Note: the PDK is modified. The flow below ran on IHP SG13G2 with a modified .lib file, in which the cells' delays, pin capacitances and power were randomly rescaled. The results are therefore not those of the original IHP SG13G2. The other PDK files (.lef, .gds, wire RC) are unchanged.

File: src/rtl/mem_line_ctrl.sv
// Word-to-line load / read-modify-write store controller, one request in flight; ready only when idle.
// Load answers two cycles after acceptance, store three; optional MEM_LINE_BUF_EN line buffer answers load hits in one.
module mem_line_ctrl #(
  parameter int BITSIZE          = 32,
  parameter int N_WORDS_PER_ADDR = 4
) (
  input  logic                                  clk,
  input  logic                                  resetn_i,
  input  logic [31:0]                           req_addr_i,
  input  logic [BITSIZE-1:0]                    req_data_i,
  input  logic [BITSIZE/8-1:0]                  req_be_i,
  input  logic                                  req_we_i,
  input  logic                                  req_valid_i,
  output logic                                  req_ready_o,
  output logic [BITSIZE-1:0]                    rsp_data_o,
  output logic                                  rsp_valid_o,
  output logic [31:0]                           mem_addr_o,
  output logic [N_WORDS_PER_ADDR*BITSIZE-1:0]   mem_data_o,
  input  logic [N_WORDS_PER_ADDR*BITSIZE-1:0]   mem_data_i,
  output logic                                  mem_store_o,
  output logic                                  mem_valid_o,
  input  logic                                  mem_valid_i
);

  localparam int LINE_W = N_WORDS_PER_ADDR * BITSIZE;
  localparam int BE_W   = BITSIZE / 8;
  localparam int WSEL_W = $clog2(N_WORDS_PER_ADDR);
  localparam int OFFS   = WSEL_W + 2;

  typedef enum logic [1:0] {IDLE, RD, WR, RESP} state_t;

  state_t              state, state_nxt;
  logic [31:2]         addr_q;
  logic [BITSIZE-1:0]  data_q;
  logic [BE_W-1:0]     be_q;
  logic                we_q;
  logic [LINE_W-1:0]   line_q;
  logic [LINE_W-1:0]   merged;
  logic [WSEL_W-1:0]   wsel;
  logic                buf_hit;
  logic                unused_addr_lsb;

  // Byte offset within a word carries no meaning here.
  assign unused_addr_lsb = ^req_addr_i[1:0];
  assign wsel = addr_q[OFFS-1:2];

  always_comb begin
    merged = line_q;
    for (int b = 0; b < BE_W; b++) begin
      if (be_q[b]) merged[int'(wsel)*BITSIZE + b*8 +: 8] = data_q[b*8 +: 8];
    end
  end

`ifdef MEM_LINE_BUF_EN
  logic                buf_vld;
  logic [31:OFFS]      buf_tag;
  logic [LINE_W-1:0]   buf_line;

  assign buf_hit = !req_we_i && buf_vld && (buf_tag == req_addr_i[31:OFFS]);

  // Write-through: the buffer tracks whatever line last went to or came from memory.
  always_ff @(posedge clk or negedge resetn_i) begin
    if (!resetn_i) begin
      buf_vld  <= 1'b0;
      buf_tag  <= '0;
      buf_line <= '0;
    end else if (state == RD && mem_valid_i) begin
      buf_vld  <= 1'b1;
      buf_tag  <= addr_q[31:OFFS];
      buf_line <= mem_data_i;
    end else if (state == WR && mem_valid_i) begin
      buf_vld  <= 1'b1;
      buf_tag  <= addr_q[31:OFFS];
      buf_line <= merged;
    end
  end
`else
  assign buf_hit = 1'b0;
`endif

  always_ff @(posedge clk or negedge resetn_i) begin
    if (!resetn_i) state <= IDLE;
    else           state <= state_nxt;
  end

  always_comb begin
    state_nxt   = state;
    req_ready_o = 1'b0;
    mem_valid_o = 1'b0;
    mem_store_o = 1'b0;
    rsp_valid_o = 1'b0;
    case (state)
      IDLE: begin
        req_ready_o = 1'b1;
        if (req_valid_i) state_nxt = buf_hit ? RESP : RD;
      end
      RD: begin
        mem_valid_o = 1'b1;
        if (mem_valid_i) state_nxt = we_q ? WR : RESP;
      end
      WR: begin
        mem_valid_o = 1'b1;
        mem_store_o = 1'b1;
        if (mem_valid_i) state_nxt = RESP;
      end
      RESP: begin
        rsp_valid_o = 1'b1;
        state_nxt   = IDLE;
      end
      default: state_nxt = IDLE;
    endcase
  end

  always_ff @(posedge clk or negedge resetn_i) begin
    if (!resetn_i) begin
      addr_q <= '0;
      data_q <= '0;
      be_q   <= '0;
      we_q   <= 1'b0;
      line_q <= '0;
    end else begin
      if (state == IDLE && req_valid_i) begin
        addr_q <= req_addr_i[31:2];
        data_q <= req_data_i;
        be_q   <= req_be_i;
        we_q   <= req_we_i;
`ifdef MEM_LINE_BUF_EN
        if (buf_hit) line_q <= buf_line;
`endif
      end
      if (state == RD && mem_valid_i) line_q <= mem_data_i;
      // Keep the merged line so the response returns the word as written.
      if (state == WR && mem_valid_i) line_q <= merged;
    end
  end

  assign rsp_data_o = (state == RESP) ? line_q[int'(wsel)*BITSIZE +: BITSIZE] : '0;
  assign mem_addr_o = (state == RD || state == WR) ? {addr_q[31:OFFS], {OFFS{1'b0}}} : '0;
  assign mem_data_o = (state == WR) ? merged : '0;

endmodule

File: config.mk
export PLATFORM = ihp-sg13g2
export DESIGN_NAME = mem_line_ctrl
export DESIGN_NICKNAME = d
export VERILOG_FILES = /design/src/rtl/mem_line_ctrl.sv
export SDC_FILE = /design/constraint.sdc
export NUM_CORES = 1
export LEC_CHECK = 0
export BUFFER_PORTS_ARGS = -buffer_cell sg13g2_buf_2
export CELL_PAD_IN_SITES_DETAIL_PLACEMENT = 2
export CELL_PAD_IN_SITES_GLOBAL_PLACEMENT = 2
export CORE_UTILIZATION = 37
export DETAILED_ROUTE_END_ITERATION = 16
export LIB_FILES = /design/modified/sg13g2_stdcell_typ_1p20V_25C.lib
export PLACE_DENSITY = 0.85
export SYNTH_ARGS = -nofsm -noshare
export SYNTH_HDL_FRONTEND = slang
export SYNTH_SLANG_ARGS = --single-unit
File: constraint.sdc
create_clock -name clk -period 4.3 [get_ports clk]
set_input_delay 0.43 -clock clk [delete_from_list [all_inputs] [get_ports clk]]
set_output_delay 0.43 -clock clk [all_outputs]
set_load 0.03 [all_outputs]
File: ihp-sg13g2_excerpts/config.mk
# Excerpt of ihp-sg13g2/config.mk
# The design's config.mk overrides what is set with ?=.
export DONT_USE_CELLS += \
sg13g2_lgcp_1 \
sg13g2_sighold \
sg13g2_slgcp_1 \
sg13g2_dfrbp_2
export CORE_MARGIN ?= 17.5
export PLACE_DENSITY ?= 0.65
export MIN_ROUTING_LAYER    ?= Metal2
export MAX_ROUTING_LAYER    ?= Metal5
File: ihp-sg13g2_excerpts/tech.lef
# Excerpt of ihp-sg13g2/lef/sg13g2_tech.lef
LAYER Metal2
  TYPE ROUTING ;
  DIRECTION VERTICAL ;
  PITCH 0.48 ;
  WIDTH 0.20 ;
END Metal2
LAYER Metal3
  TYPE ROUTING ;
  DIRECTION HORIZONTAL ;
  PITCH 0.42 ;
  WIDTH 0.20 ;
END Metal3
LAYER Metal4
  TYPE ROUTING ;
  DIRECTION VERTICAL ;
  PITCH 0.48 ;
  WIDTH 0.20 ;
END Metal4
LAYER Metal5
  TYPE ROUTING ;
  DIRECTION HORIZONTAL ;
  PITCH 0.42 ;
  WIDTH 0.20 ;
END Metal5
# Excerpt of ihp-sg13g2/lef/sg13g2_stdcell.lef
SITE CoreSite
  CLASS CORE ;
  SIZE 0.48 BY 3.78 ;
END CoreSite
File: ihp-sg13g2_excerpts/setRC.tcl
# Excerpt of ihp-sg13g2/setRC.tcl
# Resistance in kohm and capacitance in pF, per um of wire. Final timing uses extracted values instead.
set_layer_rc -layer Metal2 -resistance 2.53519E-03 -capacitance 1.69121E-04
set_layer_rc -layer Metal3 -resistance 1.54329E-03 -capacitance 1.82832E-04
set_layer_rc -layer Metal4 -resistance 6.31424E-04 -capacitance 1.66454E-04
set_layer_rc -layer Metal5 -resistance 6.84051E-04 -capacitance 8.57431E-05
set_wire_rc -signal -resistance 2.07259E-03 -capacitance 1.73072E-04
set_wire_rc -clock -resistance 2.48603E-03 -capacitance 1.44812E-04
File: ihp-sg13g2_excerpts/modified/cells.lib
/* Modified .lib (not the original IHP SG13G2 values) */
/* An excerpt, not the whole library; the values are the modified ones that the flow read. It holds,
   for a selection of cell families, the type with the most total area after synthesis of run 1.
   Some cells of the worst setup path after layout of run 1 are included. Some of that path's arcs
   have their delay table, with only the index points near the path's slews and loads. Where several
   tables fit an arc's edges, the slowest sets its delay; tables that set no delay on this path are
   left out. The other tables are samples, cut to their first index points. Everything else is left
   out. */
/* /design/modified/sg13g2_stdcell_typ_1p20V_25C.lib (modified) */
library (sg13g2_stdcell_typ_1p20V_25C) {
  delay_model : table_lookup;
  capacitive_load_unit (1,pf);
  leakage_power_unit : "1pW";
  time_unit : "1ns";
  voltage_unit : "1V";
  nom_voltage : 1.2;
  power_lut_template (POWER_7x7ds1) {
    variable_1 : input_transition_time;
    variable_2 : total_output_net_capacitance;
  }
  lu_table_template (TIMING_DELAY_7x7ds1) {
    variable_1 : input_net_transition;
    variable_2 : total_output_net_capacitance;
  }
  power_lut_template (passive_POWER_7x1ds1) {
    variable_1 : input_transition_time;
  }
  cell (sg13g2_a21oi_1) {
    area : 9.072;
    cell_leakage_power : 106.464;
    pin (Y) {
      direction : "output";
      function : "!((A1*A2)+B1)";
      timing () {
        related_pin : "B1";
        timing_sense : negative_unate;
        timing_type : combinational;
        when : "(A1 * !A2)";
        cell_rise (TIMING_DELAY_7x7ds1) {
          index_1 ("0.0186, 0.0966");
          index_2 ("0.001, 0.0234");
          values ( \
            "0.0672627, 0.270381", \
            "0.108641, 0.323941" \
          );
        }
      }
    }
    pin (A1) {
      direction : "input";
      capacitance : 0.00277281;
    }
    pin (A2) {
      direction : "input";
      capacitance : 0.00280553;
    }
    pin (B1) {
      direction : "input";
      capacitance : 0.00264803;
    }
  }
  cell (sg13g2_and2_1) {
    area : 9.072;
    cell_leakage_power : 99.0792;
    pin (X) {
      direction : "output";
      function : "(A*B)";
      timing () {
        related_pin : "B";
        timing_sense : positive_unate;
        timing_type : combinational;
        cell_fall (TIMING_DELAY_7x7ds1) {
          index_1 ("0.174, 0.3294, 0.6408");
          index_2 ("0.001, 0.0234");
          values ( \
            "0.138991, 0.20684", \
            "0.177344, 0.249192", \
            "0.229937, 0.309497" \
          );
        }
      }
      internal_power () {
        related_pin : "B";
        rise_power (POWER_7x7ds1) {
          index_1 ("0.0186, 0.0966");
          index_2 ("0.001, 0.0234, 0.039");
          values ( \
            "0.0114426, 0.012032, 0.0120354", \
            "0.0110816, 0.0116092, 0.0117503" \
          );
        }
      }
    }
    pin (A) {
      direction : "input";
      capacitance : 0.0019832;
    }
    pin (B) {
      direction : "input";
      capacitance : 0.00197817;
    }
  }
  cell (sg13g2_buf_1) {
    area : 7.2576;
    pin (X) {
      direction : "output";
      function : "A";
      timing () {
        related_pin : "A";
        timing_sense : positive_unate;
        timing_type : combinational;
        cell_rise (TIMING_DELAY_7x7ds1) {
          index_1 ("0.0186, 0.0966, 0.174, 0.3294, 0.6408, 1.263");
          index_2 ("0.039, 0.0648");
          values ( \
            "0.286004, 0.415474", \
            "0.347175, 0.476442", \
            "0.385817, 0.515302", \
            "0.443135, 0.572035", \
            "0.525811, 0.654547", \
            "0.644765, 0.772474" \
          );
        }
        cell_fall (TIMING_DELAY_7x7ds1) {
          index_1 ("0.0966, 0.174");
          index_2 ("0.039, 0.0648, 0.108");
          values ( \
            "0.318753, 0.422145, 0.594927", \
            "0.35734, 0.461007, 0.633719" \
          );
        }
      }
    }
    pin (A) {
      direction : "input";
      capacitance : 0.0024671;
    }
  }
  cell (sg13g2_buf_2) {
    area : 9.072;
    cell_leakage_power : 170.652;
    pin (X) {
      direction : "output";
      function : "A";
    }
    pin (A) {
      direction : "input";
      capacitance : 0.00285499;
    }
  }
  cell (sg13g2_dfrbpq_1) {
    area : 48.9888;
    cell_leakage_power : 439.044;
    pin (Q) {
      direction : "output";
      function : "IQ";
      timing () {
        related_pin : "CLK";
        timing_sense : non_unate;
        timing_type : rising_edge;
        cell_rise (TIMING_DELAY_7x7ds1) {
          index_1 ("0.0186, 0.0966");
          index_2 ("0.0234, 0.039, 0.0648");
          values ( \
            "0.268083, 0.320495, 0.407458", \
            "0.314239, 0.366792, 0.453322" \
          );
        }
      }
    }
    pin (CLK) {
      direction : "input";
      capacitance : 0.00246502;
      internal_power () {
        rise_power (passive_POWER_7x1ds1) {
          index_1 ("0.0186, 0.0966, 0.174");
          values ( \
            "0.0131457, 0.012686, 0.0127174" \
          );
        }
      }
    }
    pin (D) {
      direction : "input";
      capacitance : 0.00126346;
    }
    pin (RESET_B) {
      direction : "input";
      capacitance : 0.00452713;
    }
    ff (IQ,IQN) {
      clear : "RESET_B'";
      clocked_on : "CLK";
      next_state : "D";
    }
  }
  cell (sg13g2_inv_1) {
    area : 5.4432;
    cell_leakage_power : 32.7617;
    pin (Y) {
      direction : "output";
      function : "!(A)";
      timing () {
        related_pin : "A";
        timing_sense : negative_unate;
        timing_type : combinational;
        cell_rise (TIMING_DELAY_7x7ds1) {
          index_1 ("0.0186, 0.0966, 0.174");
          index_2 ("0.001, 0.0234");
          values ( \
            "0.0316696, 0.130741", \
            "0.0613434, 0.196164", \
            "0.0761673, 0.247986" \
          );
        }
      }
    }
    pin (A) {
      direction : "input";
      capacitance : 0.0028101;
    }
  }
  cell (sg13g2_mux2_1) {
    area : 18.144;
    cell_leakage_power : 192.144;
    pin (X) {
      direction : "output";
      function : "(!S*A0)+(S*A1)";
      timing () {
        related_pin : "A0";
        timing_sense : positive_unate;
        timing_type : combinational;
        cell_rise (TIMING_DELAY_7x7ds1) {
          index_1 ("0.0186, 0.0966");
          index_2 ("0.001, 0.0234");
          values ( \
            "0.0964255, 0.182619", \
            "0.13977, 0.226369" \
          );
        }
      }
    }
    pin (A0) {
      direction : "input";
      capacitance : 0.00255811;
    }
    pin (A1) {
      direction : "input";
      capacitance : 0.00265384;
    }
    pin (S) {
      direction : "input";
      capacitance : 0.00464629;
    }
  }
  cell (sg13g2_nand2_1) {
    area : 7.2576;
    cell_leakage_power : 57.6844;
    pin (Y) {
      direction : "output";
      function : "!(A*B)";
      internal_power () {
        related_pin : "B";
        rise_power (POWER_7x7ds1) {
          index_1 ("0.0186, 0.0966, 0.174");
          index_2 ("0.001, 0.0234");
          values ( \
            "0.00157288, 0.00169185", \
            "0.00144987, 0.00158208", \
            "0.00154368, 0.00153236" \
          );
        }
      }
    }
    pin (A) {
      direction : "input";
      capacitance : 0.00230874;
    }
    pin (B) {
      direction : "input";
      capacitance : 0.0023825;
    }
  }
  cell (sg13g2_nand3b_1) {
    area : 12.7008;
    pin (Y) {
      direction : "output";
      function : "!(!A_N*B*C)";
      timing () {
        related_pin : "C";
        timing_sense : negative_unate;
        timing_type : combinational;
        cell_fall (TIMING_DELAY_7x7ds1) {
          index_1 ("0.3294, 0.6408");
          index_2 ("0.001, 0.0234");
          values ( \
            "0.141535, 0.336599", \
            "0.176334, 0.420872" \
          );
        }
      }
    }
    pin (A_N) {
      direction : "input";
      capacitance : 0.00177805;
    }
    pin (B) {
      direction : "input";
      capacitance : 0.00237847;
    }
    pin (C) {
      direction : "input";
      capacitance : 0.00239187;
    }
  }
  cell (sg13g2_nor2_1) {
    area : 7.2576;
    cell_leakage_power : 38.974;
    pin (Y) {
      direction : "output";
      function : "!(A+B)";
      timing () {
        related_pin : "B";
        timing_sense : negative_unate;
        timing_type : combinational;
        cell_fall (TIMING_DELAY_7x7ds1) {
          index_1 ("0.174, 0.3294");
          index_2 ("0.001, 0.0234");
          values ( \
            "0.0943604, 0.266692", \
            "0.119144, 0.355617" \
          );
        }
      }
    }
    pin (A) {
      direction : "input";
      capacitance : 0.00288865;
    }
    pin (B) {
      direction : "input";
      capacitance : 0.00277311;
    }
  }
  cell (sg13g2_o21ai_1) {
    area : 9.072;
    cell_leakage_power : 70.9184;
    pin (Y) {
      direction : "output";
      function : "!((A1+A2)*B1)";
      timing () {
        related_pin : "A1";
        timing_sense : negative_unate;
        timing_type : combinational;
        cell_rise (TIMING_DELAY_7x7ds1) {
          index_1 ("0.0186, 0.0966");
          index_2 ("0.001, 0.0234, 0.039");
          values ( \
            "0.0675099, 0.225863, 0.334294", \
            "0.0963018, 0.258592, 0.367309" \
          );
        }
      }
    }
    pin (A1) {
      direction : "input";
      capacitance : 0.00380985;
    }
    pin (A2) {
      direction : "input";
      capacitance : 0.00377488;
    }
    pin (B1) {
      direction : "input";
      capacitance : 0.00362688;
    }
  }
  cell (sg13g2_or2_1) {
    area : 9.072;
    cell_leakage_power : 99.9586;
    pin (X) {
      direction : "output";
      function : "(A+B)";
      timing () {
        related_pin : "A";
        timing_sense : positive_unate;
        timing_type : combinational;
        cell_rise (TIMING_DELAY_7x7ds1) {
          index_1 ("0.0186, 0.0966");
          index_2 ("0.001, 0.0234");
          values ( \
            "0.0569304, 0.123564", \
            "0.0944657, 0.161628" \
          );
        }
      }
    }
    pin (A) {
      direction : "input";
      capacitance : 0.00254281;
    }
    pin (B) {
      direction : "input";
      capacitance : 0.00236603;
    }
  }
  cell (sg13g2_tielo) {
    area : 7.2576;
    cell_leakage_power : 31.2379;
    pin (L_LO) {
      direction : "output";
      function : "0";
    }
  }
}
Results with the modified .lib:
# [Word level (Yosys, flattened, before mapping)]
# Index checks and enable logic that the tools add are counted.
[totals] regBits=197 output_inout_bits=196 word_cells=58 input_bits=201
[op_classes] muxes=22 n_reduce_logical=8 n_shift=9 addsub=7 n_eq_ne=6
[ops] cell="128-bit two-way mux" count=7
[ops] cell="128-bit bitwise mux" count=4
[ops] cell="8-bit by 33-bit variable shift with 128-bit output (first input constant)" count=4
[ops] cell="8-bit by 33-bit variable part select with 128-bit output" count=4
[ops] cell="128-bit by 8-bit variable part select with 32-bit output" count=1
[ops] cell="8-bit negation with 33-bit output" count=3
[ops] cell="32-bit two-way mux" count=2
[ops] cell="7-bit negation with 33-bit output" count=1
[ops] cell="7-bit by 5-bit adder with 8-bit output (second input constant)" count=2
[ops] cell="7-bit by 4-bit adder with 8-bit output (second input constant)" count=1
[ops] cell="2-bit case mux with 4 select lines" count=1
[ops] cell="2-bit two-way mux" count=3
[ops] cell="2-bit inequality test (second input constant)" count=3
[ops] cell="1-bit two-way mux" count=5
[ops] cell="2-bit equality test (second input constant)" count=2
[ops] cell="1-bit logical AND" count=3
[ops] cell="3-bit AND reduction" count=1
[ops] cell="2-bit by 1-bit equality test with 1-bit output (second input constant)" count=1
[ops] cell="2-bit logical NOT" count=1
[ops] cell="2-bit nonzero test" count=1
[ops] cell="2-bit OR reduction" count=1
[ops] cell="1-bit logical OR" count=1

# [Depth between registers and ports, before layout]
# Gate-level depths: netlist of run 1.
[logic_depth] word_depth=11 depth_mapped=9 mapped_depth_nobuf=5

# [Worst setup path after synthesis of run 1]
# Ideal clock, no wire load.
[synth_path] kind="register -> output" from="register addr_q[3] in the netlist's numbering" to="output port mem_data_o[68]" path_buffers=3 path_stages_with_launch=8 t_arrival_ns=1.614 slack_ns=2.256 cell_sequence="dfrbpq_1 > buf_16 > buf_16 > nand2b_1 > buf_4 > nor2_2 > a21oi_1 > nor2_1"
[synth_between] elab_chain_cells=11 word_cells_on_any_way=24 cone_classes="add/sub: 7; shift: 8; mux: 9"
[synth_lines] element="start, declared" line_no="33" source="logic [31:2] addr_q;"
[synth_lines] element="start signal, assigned" line_no="123" source="addr_q <= req_addr_i[31:2];"
[synth_lines] element="parallel branches: the longest is 9 deep, another holds 8-bit negation with 33-bit output"
[synth_lines] element="128-bit two-way mux *" line_no="50" source="if (be_q[b]) merged[int'(wsel)*BITSIZE + b*8 +: 8] = data_q[b*8 +: 8];"
[synth_lines] element="128-bit two-way mux *" line_no="139" source="assign mem_data_o = (state == WR) ? merged : '0;"
[synth_lines] element="end, declared" line_no="18" source="output logic [N_WORDS_PER_ADDR*BITSIZE-1:0] mem_data_o,"
# Every way passes the cells marked *.

# [Worst setup path in the final report of run 1]
[layout_path] from="register addr_q[3] in the netlist's numbering" to="output port mem_data_o[83]"
# Same word-level chain as after synthesis.

# [Cells and area after synthesis of run 1, for the excerpt's cell types]
[synth_cells_by_type] cell="dfrbpq_1" count=197 total_area_um2=9650.8
[synth_cells_by_type] cell="nand2_1" count=304 total_area_um2=2206.3
[synth_cells_by_type] cell="and2_1" count=185 total_area_um2=1678.3
[synth_cells_by_type] cell="mux2_1" count=67 total_area_um2=1215.6
[synth_cells_by_type] cell="a21oi_1" count=123 total_area_um2=1115.9
[synth_cells_by_type] cell="o21ai_1" count=75 total_area_um2=680.4
[synth_cells_by_type] cell="buf_2" count=59 total_area_um2=535.2
[synth_cells_by_type] cell="buf_1" count=66 total_area_um2=479.0
[synth_cells_by_type] cell="nand3b_1" count=25 total_area_um2=317.5
[synth_cells_by_type] cell="nor2_1" count=41 total_area_um2=297.6
[synth_cells_by_type] cell="inv_1" count=51 total_area_um2=277.6
[synth_cells_by_type] cell="or2_1" count=5 total_area_um2=45.4
[synth_cells_by_type] cell="tielo" count=1 total_area_um2=7.3
[synth_cells_by_type] cell="types not in the excerpt (21)" count=396 total_area_um2=5966.6
[synth_cells_by_type] cell="all cells" count=1595 total_area_um2=24473.5

# [Slew, load and delay along the final worst setup path of run 1]
# With extracted wires. A load is pins plus wire; the timer also models wire resistance, so a delay can differ from the table's value at that load.
[layout_launch] kind="register -> output" launch_clk_at_ns=0.7985
[layout_path_arcs] cell="dfrbpq_1" pins="CLK to Q" edge_in_out="rise to rise" input_wire_delay_ns=0.0000 input_transition_ns=0.0473 fanout=5 load_pF=0.0268 cell_delay_ns=0.2964
[layout_path_arcs] cell="buf_1" pins="A to X" edge_in_out="rise to rise" input_wire_delay_ns=0.0004 input_transition_ns=0.1388 fanout=8 load_pF=0.0608 cell_delay_ns=0.4758
[layout_path_arcs] cell="buf_1" pins="A to X" edge_in_out="rise to rise" input_wire_delay_ns=0.0029 input_transition_ns=0.4532 fanout=8 load_pF=0.0504 cell_delay_ns=0.5323
[layout_path_arcs] cell="nand3b_1" pins="C to Y" edge_in_out="rise to fall" input_wire_delay_ns=0.0007 input_transition_ns=0.3799 fanout=2 load_pF=0.0106 cell_delay_ns=0.2339
[layout_path_arcs] cell="buf_1" pins="A to X" edge_in_out="fall to fall" input_wire_delay_ns=0.0001 input_transition_ns=0.1583 fanout=8 load_pF=0.0428 cell_delay_ns=0.3638
[layout_path_arcs] cell="and2_1" pins="B to X" edge_in_out="fall to fall" input_wire_delay_ns=0.0006 input_transition_ns=0.2480 fanout=1 load_pF=0.0060 cell_delay_ns=0.1729
[layout_path_arcs] cell="a21oi_1" pins="B1 to Y" edge_in_out="fall to rise" input_wire_delay_ns=0.0000 input_transition_ns=0.0407 fanout=2 load_pF=0.0116 cell_delay_ns=0.1766
[layout_path_arcs] cell="nor2_1" pins="B to Y" edge_in_out="rise to fall" input_wire_delay_ns=0.0001 input_transition_ns=0.1987 fanout=1 load_pF=0.0056 cell_delay_ns=0.1362
[layout_path_arcs] cell="buf_2" pins="A to X" edge_in_out="fall to fall" input_wire_delay_ns=0.0001 input_transition_ns=0.1426 fanout=1 load_pF=0.0426 cell_delay_ns=0.3042
[layout_capture] t_arrival_ns=3.4966 required_time_ns=3.8700 slack_ns=0.3734

Results with the modified .lib:
==> metrics.txt, run 1 <==
Antenna Nets Post-Route 0; clock buffer depth 3; n_diodes 0; Worst-Margin Slew 959 ps; GRT Overall Usage 14.9%; Crit-path slowest cell buf_1; min cycle time layout 3930 ps; run status complete, but fails checks; startpoint types flop; Die X 292 um; RePlAce Congestion 0.586; crit-path max FO 8; Post-Layout Cell Count 2,230; failing checks fanout limit; WP data arrival 3500 ps; Starting Density 37.6%; WS Path Type reg -> out; number of global-route vias before repair 15.9k; RSZ-0062 raised after global routing no; clk root buf buf_8; Peak VDD IR 0.00858 V; Fin. Hold Viols 0; Post-Route WL 99.0 mm; Vias/cell 6.98; Worst Path Required 3870 ps; worst hold stages 4; Synth Register Bits 197; clock skew 21.7 ps; CTS Buf Count 49; wire per inst 44.4 um; setup violators final 0; Setup TNS 0 ps; max-fanout violation count 1; Port Buf Inserts 390; Slew headroom 61.8%; ys flop type dfrbpq_1; worst reg-to-reg setup slack 1190 ps; crit-path most repeated cell buf_1; Mapped Cells 1,595; Setup crit end kind output port; Reg-to-Reg Start state[0]; total leakage power 1380 nW; commonest cells after routing, fill and taps aside 395 x buf_2, 304 x nand2_1, 213 x buf_1; Die H 292 um; Cells after DPL 2,025; Reg-to-Reg End line_q[58]; Mean Syn Cell Area 15.3 um^2; worst hold path class in -> reg; first-pass GRT wire length 142 mm; Die ar. 85,400 um^2; Reg clk slew, reported paths 60 ps; CORE AREA 65,000 um^2; Initial DRT Pass Iterations 4; Layout area overhead 28.5%; Post-route DRC 0; commonest non-fill, non-tap cell in the layout buf_2; Rows 67; critical path's largest stage delay 530 ps; pwr dens 366 nW/um^2; initial antenna violation count 1; Yosys warning count 1; HPWL after DPL 68.8 mm; Cell Area, Synth 24,500 um^2; n_taps 0; fin nets 2,428; count of pins over their slew limit 0; smallest hold slack 44.0 ps; fmax 0.255 GHz; crit path cell chain buf_1, buf_1, nand3b_1, buf_1, and2_1, a21oi_1, nor2_1, buf_2; 1st-iter DRT viols 1,384; CTS tree done; r2r worst-path depth 7; routed via count 15.6k; clock sink count 197; latest clock arrival within the worst-skew pair 820 ps; GRT Residual Overflow 0; register area share after synthesis 39.4%; Unique masters post-synth 34; largest net degree at the start of global routing 17; num ports 397; postcts setup bufs 0; critical hold path startpoint mem_data_i[104]; max-cap violation count 0; fin crit share 91.3%; hold endpoint line_q[104]; # H-tree levels 5; share of cells above drive strength 1 21.5%
==> synth_stat cells, types with 19 or more instances <==
cell	count	area share, %
nor2_1	41	1.2
a22oi_1	25	1.1
buf_2	59	2.2
nand2_1	304	9.0
and3_1	19	0.99
nand3_1	84	3.1
mux2_1	67	5.0
a221oi_1	56	3.3
nand4_1	78	3.5
dfrbpq_1	197	39
inv_1	51	1.1
o21ai_1	75	2.8
buf_1	66	2.0
nand3b_1	25	1.3
buf_4	29	1.7
mux4_1	32	5.0
a21oi_1	123	4.6
and2_1	185	6.9
==> layer usage <==
metal / routed length, um / up-vias / GRT usage [%]
Metal1: - / 6994 / -
Metal2: 53400 / 7835 / 39.3
Metal3: 39900 / 723 / 21.1
Metal4: 5660 / 4 / 0.961
Metal5: 19 / - / 0
==> worst max-delay path: cells and delay by family (launching register included) <==
family | cells | cell delay, ps
buffers and inverters | 4 | 1670
DFF | 1 | 300
and+or+nand+nor | 3 | 540
AOI/OAI and AO/OA | 1 | 180
==> worst max-delay path by stage <==
| stage | from | to | cells after the start |
|---|---|---|---|
| global route | addr_q[3] | mem_data_o[83] | 8 |
| CTS | addr_q[2] | mem_data_o[50] | 7 |
| detailed placement | addr_q[2] | mem_data_o[50] | 7 |
| finish | addr_q[3] | mem_data_o[83] | 8 |
| floorplan | addr_q[3] | mem_data_o[68] | 7 |
| global placement | addr_q[2] | mem_data_o[50] | 7 |
==> cell type report <==
cell class                      count  area [um^2]
Tie cell                            4         29.0
Inverter                           53          299
Timing Repair Buffer              757         7620
Multi-Input combinational cell   1165        12300
Sequential cell                   197         9650
Fill cell                        4172        33600
Clock buffer                       54         1540
==> registers in the layout, indices dropped and copies added, names as in the netlist <==
name    count
line_q    128
addr_q     30
data_q     32
state       2
be_q        4
we_q        1
==> cells by family (layout without fill, tap and decap cells) <==
logic type | count (synthesis) | in the layout | share of synthesized area (%)
compound gates | 296 | 296 | 12.7
mux | 99 | 99 | 9.95
other cells | 1 | 4 | 0.0297
buf+inv | 232 | 864 | 10.2
simple gates | 770 | 770 | 27.7
flops | 197 | 197 | 39.4
==> through the flow <==
| step | setup WS [ps] | cell area (um^2) | utilization (%) | total power [W] |
|---|---|---|---|---|
| finish | 373 | 31500 | 48.4 | 0.0115 |
| global route | 88.0 | 31500 | 48.4 | 0.0120 |
| CTS | 94.3 | 31400 | 48.3 | 0.0113 |
| detailed placement | 975 | 27400 | 42.2 | 0.00964 |
| global placement | 1100 | 27400 | 42.2 | 0.00940 |
| floorplan | 2260 | 24500 | - | 0.00813 |
==> repair_timing <==
action	4_1_cts	5_1_grt
endpoints found under the setup margin	0	20
hold endpoints to repair	148	3
hold buffers	148	3
resized for setup	0	2
==> where the power goes <==
part | total (W) | switching (W) | internal, W
registers | 0.00518 | 0.000759 | 0.00442
clock network | 0.00156 | 0.000636 | 0.000924
logic | 0.00478 | 0.00295 | 0.00184
No activity file was read; power rests on OpenSTA's default activity.
==> run 2: changes to the inputs <==
CORE_ASPECT_RATIO = 0.5   (was unset)
CORE_UTILIZATION = 30   (was 37)
PLACE_DENSITY = 0.7   (was 0.85)
Results with the modified .lib:
==> run 2 against run 1 <==
The run still ends with fanout limit unresolved. Sequential share of layout area up 1.9 points. Sequential cell count stayed put. Worst hold slack better by 40 ps. Global-route usage fell by 4.2 points. First-iteration DRC count is 41% lower. Worst setup slack gained 150 ps. Die area increased by 22%. Via count fell by 14%. Combinational power decreased by 6.5%. Non-clock buffer count down 155. Critical path type unchanged. Critical endpoint is now mem_data_o[20]. Largest cell class unchanged. Highest routed layer is now Metal4.
==> metrics.txt, run 2 (synthesis results as in run 1) <==
run status complete, but fails checks; failing checks fanout limit; max reg flops 128 (unchanged); Layout area overhead 21.2%; initial antenna violation count 0 (-1); worst hold path class in -> reg; min cycle time layout 3770 ps (-152 ps); total leakage power 1930 nW (+39%); Port Buf Inserts 390 (unchanged); 1st-iter DRT viols 815 (-41%); Fin. Hold Viols 0 (unchanged); # H-tree levels 5 (unchanged); share of cells above drive strength 1 23.0% (+1.6 points); Crit-path slowest cell buf_1; post-CTS resize count 0 (unchanged); number of global-route vias before repair 14.7k (-8.0%); clock buffer depth 3 (unchanged); Setup TNS 0 ps (unchanged); count of pins over their slew limit 0 (unchanged); CTS tree done; max-fanout violation count 1 (unchanged); Post-Route WL 87.0 mm (-12%); final setup margin 525 ps (+152 ps); Metal3 wire len 35.3 mm (-12%); crit path cell chain buf_1, nor2_2, buf_1, and2_1, buf_1, nand2_1, a21oi_1, buf_2; wire length on Metal2 50.0 mm (-6.3%); critical path's largest stage delay 430 ps (-100 ps); fin crit share 87.8% (-3.5 points); RePlAce Congestion 0.518 (-12%); crit-path most repeated cell buf_1; commonest non-fill, non-tap cell in the layout buf_2; Worst-Margin Slew 745 ps (-214 ps); Place WS 1090 ps (+116 ps); routed via count 13.4k (-14%); CP Buf/Inv Count 4 (unchanged); fmax 0.265 GHz (+4.0%); pwr dens 393 nW/um^2 (+7.3%); Initial DRT Pass Iterations 5 (+1); Setup crit end kind output port; Rows 53 (-21%); Biggest register line_q; Metal4 WL 1.75 mm (-69%); Worst Path Required 3870 ps (about the same); n_taps 0 (unchanged); hold buffer count at cts 0 (-100%); Starting Density 30.3% (-7.3 points); num ports 397 (unchanged); clock sink count 197 (unchanged); max-cap violation count 0 (unchanged); Die ar. 104,000 um^2 (+22%); Reg clk slew, reported paths 50 ps (about the same); latest clock arrival within the worst-skew pair 620 ps (-200 ps); commonest cells after routing, fill and taps aside 396 x buf_2, 304 x nand2_1, 210 x buf_1; Antenna Nets Post-Route 0 (unchanged); GRT Residual Overflow 0 (unchanged); biggest registers after layout line_q (128), data_q (32), addr_q (30); largest net degree at the start of global routing 17 (unchanged); clk root buf buf_16; Post-route DRC 0 (unchanged); kind of cell adding the most delay to the critical path buffers and inverters; Die X 439 um (+50%); Peak VDD IR 0.00974 V (+14%); Die H 237 um (-19%); WP data arrival 3340 ps (-160 ps); n_diodes 0 (unchanged); WS Path Type reg -> out; RSZ-0062 raised after global routing no; wire per inst 41.9 um (-5.5%); CTS Buf Count 49 (unchanged); clock skew 9.14 ps (-12.6 ps); setup violators final 0 (unchanged); Slew headroom 70.3% (+8.5 points); postcts setup bufs 0 (unchanged); fin nets 2,273 (-6.4%); first-pass GRT wire length 125 mm (-12%); Vias/cell 6.47 (-7.3%); CORE AREA 80,800 um^2 (+24%); HPWL after DPL 69.8 mm (+1.4%); GRT Overall Usage 10.6% (-4.2 points); startpoint types flop; crit-path max FO 8 (unchanged)
run 2: power by group:
| part | switching (W) | total, W | internal, W |
|---|---|---|---|
| clock network | 0.000719 | 0.00207 | 0.00135 |
| logic | 0.00271 | 0.00447 | 0.00176 |
| registers | 0.000691 | 0.00512 | 0.00443 |
| total | 0.00412 | 0.0117 | 0.00753 |
run 2: cell type report:
cell class / instances / area (um^2)
inverter: 53 / 299
fill: 5598 / 51100
multi-input combinational: 1165 / 12300
clock buffer: 54 / 2260
timing repair buffer: 602 / 5100
sequential: 197 / 9650
tie: 4 / 29.0
run 2: metrics by stage:
stage / instance area (um^2) / util [%] / power, W / instances / hold slack [ps]
after global placement: 27400 / 33.9 / 0.00952 / 2021 / 376
after global routing: 29700 / 36.7 / 0.0123 / 2075 / 13.5
after detailed placement: 27400 / 33.9 / 0.00963 / 2021 / 381
after floorplan: 24500 / - / 0.00813 / 1598 / 355
after CTS: 29700 / 36.7 / 0.0117 / 2075 / 14.3
final: 29700 / 36.7 / 0.0117 / 2075 / 83.5
run 2: final timing paths:
| check | start | end | slack, ps | cells past startpoint |
|---|---|---|---|---|
| setup / recovery | addr_q[2] | mem_data_o[20] | 530 | 8 |
| hold / removal | req_data_i[13] | data_q[13] | 80 | 2 |
| setup reg to reg | state[0] | line_q[60] | 1270 | 7 |
| hold reg to reg | addr_q[24] | addr_q[24] | 390 | 1 |
| max in group asynchronous | resetn_i | data_q[22] | 2570 | 4 |
| min in group asynchronous | resetn_i | line_q[29] | 380 | 1 |
run 2: layer usage:
metal	GRT usage [%]	up-vias	share of wire (%)
Metal5	0	-	0
Metal4	0.176	0	2.0
Metal3	15.9	218	41
Metal2	27.7	6512	57
Metal1	-	6686	-
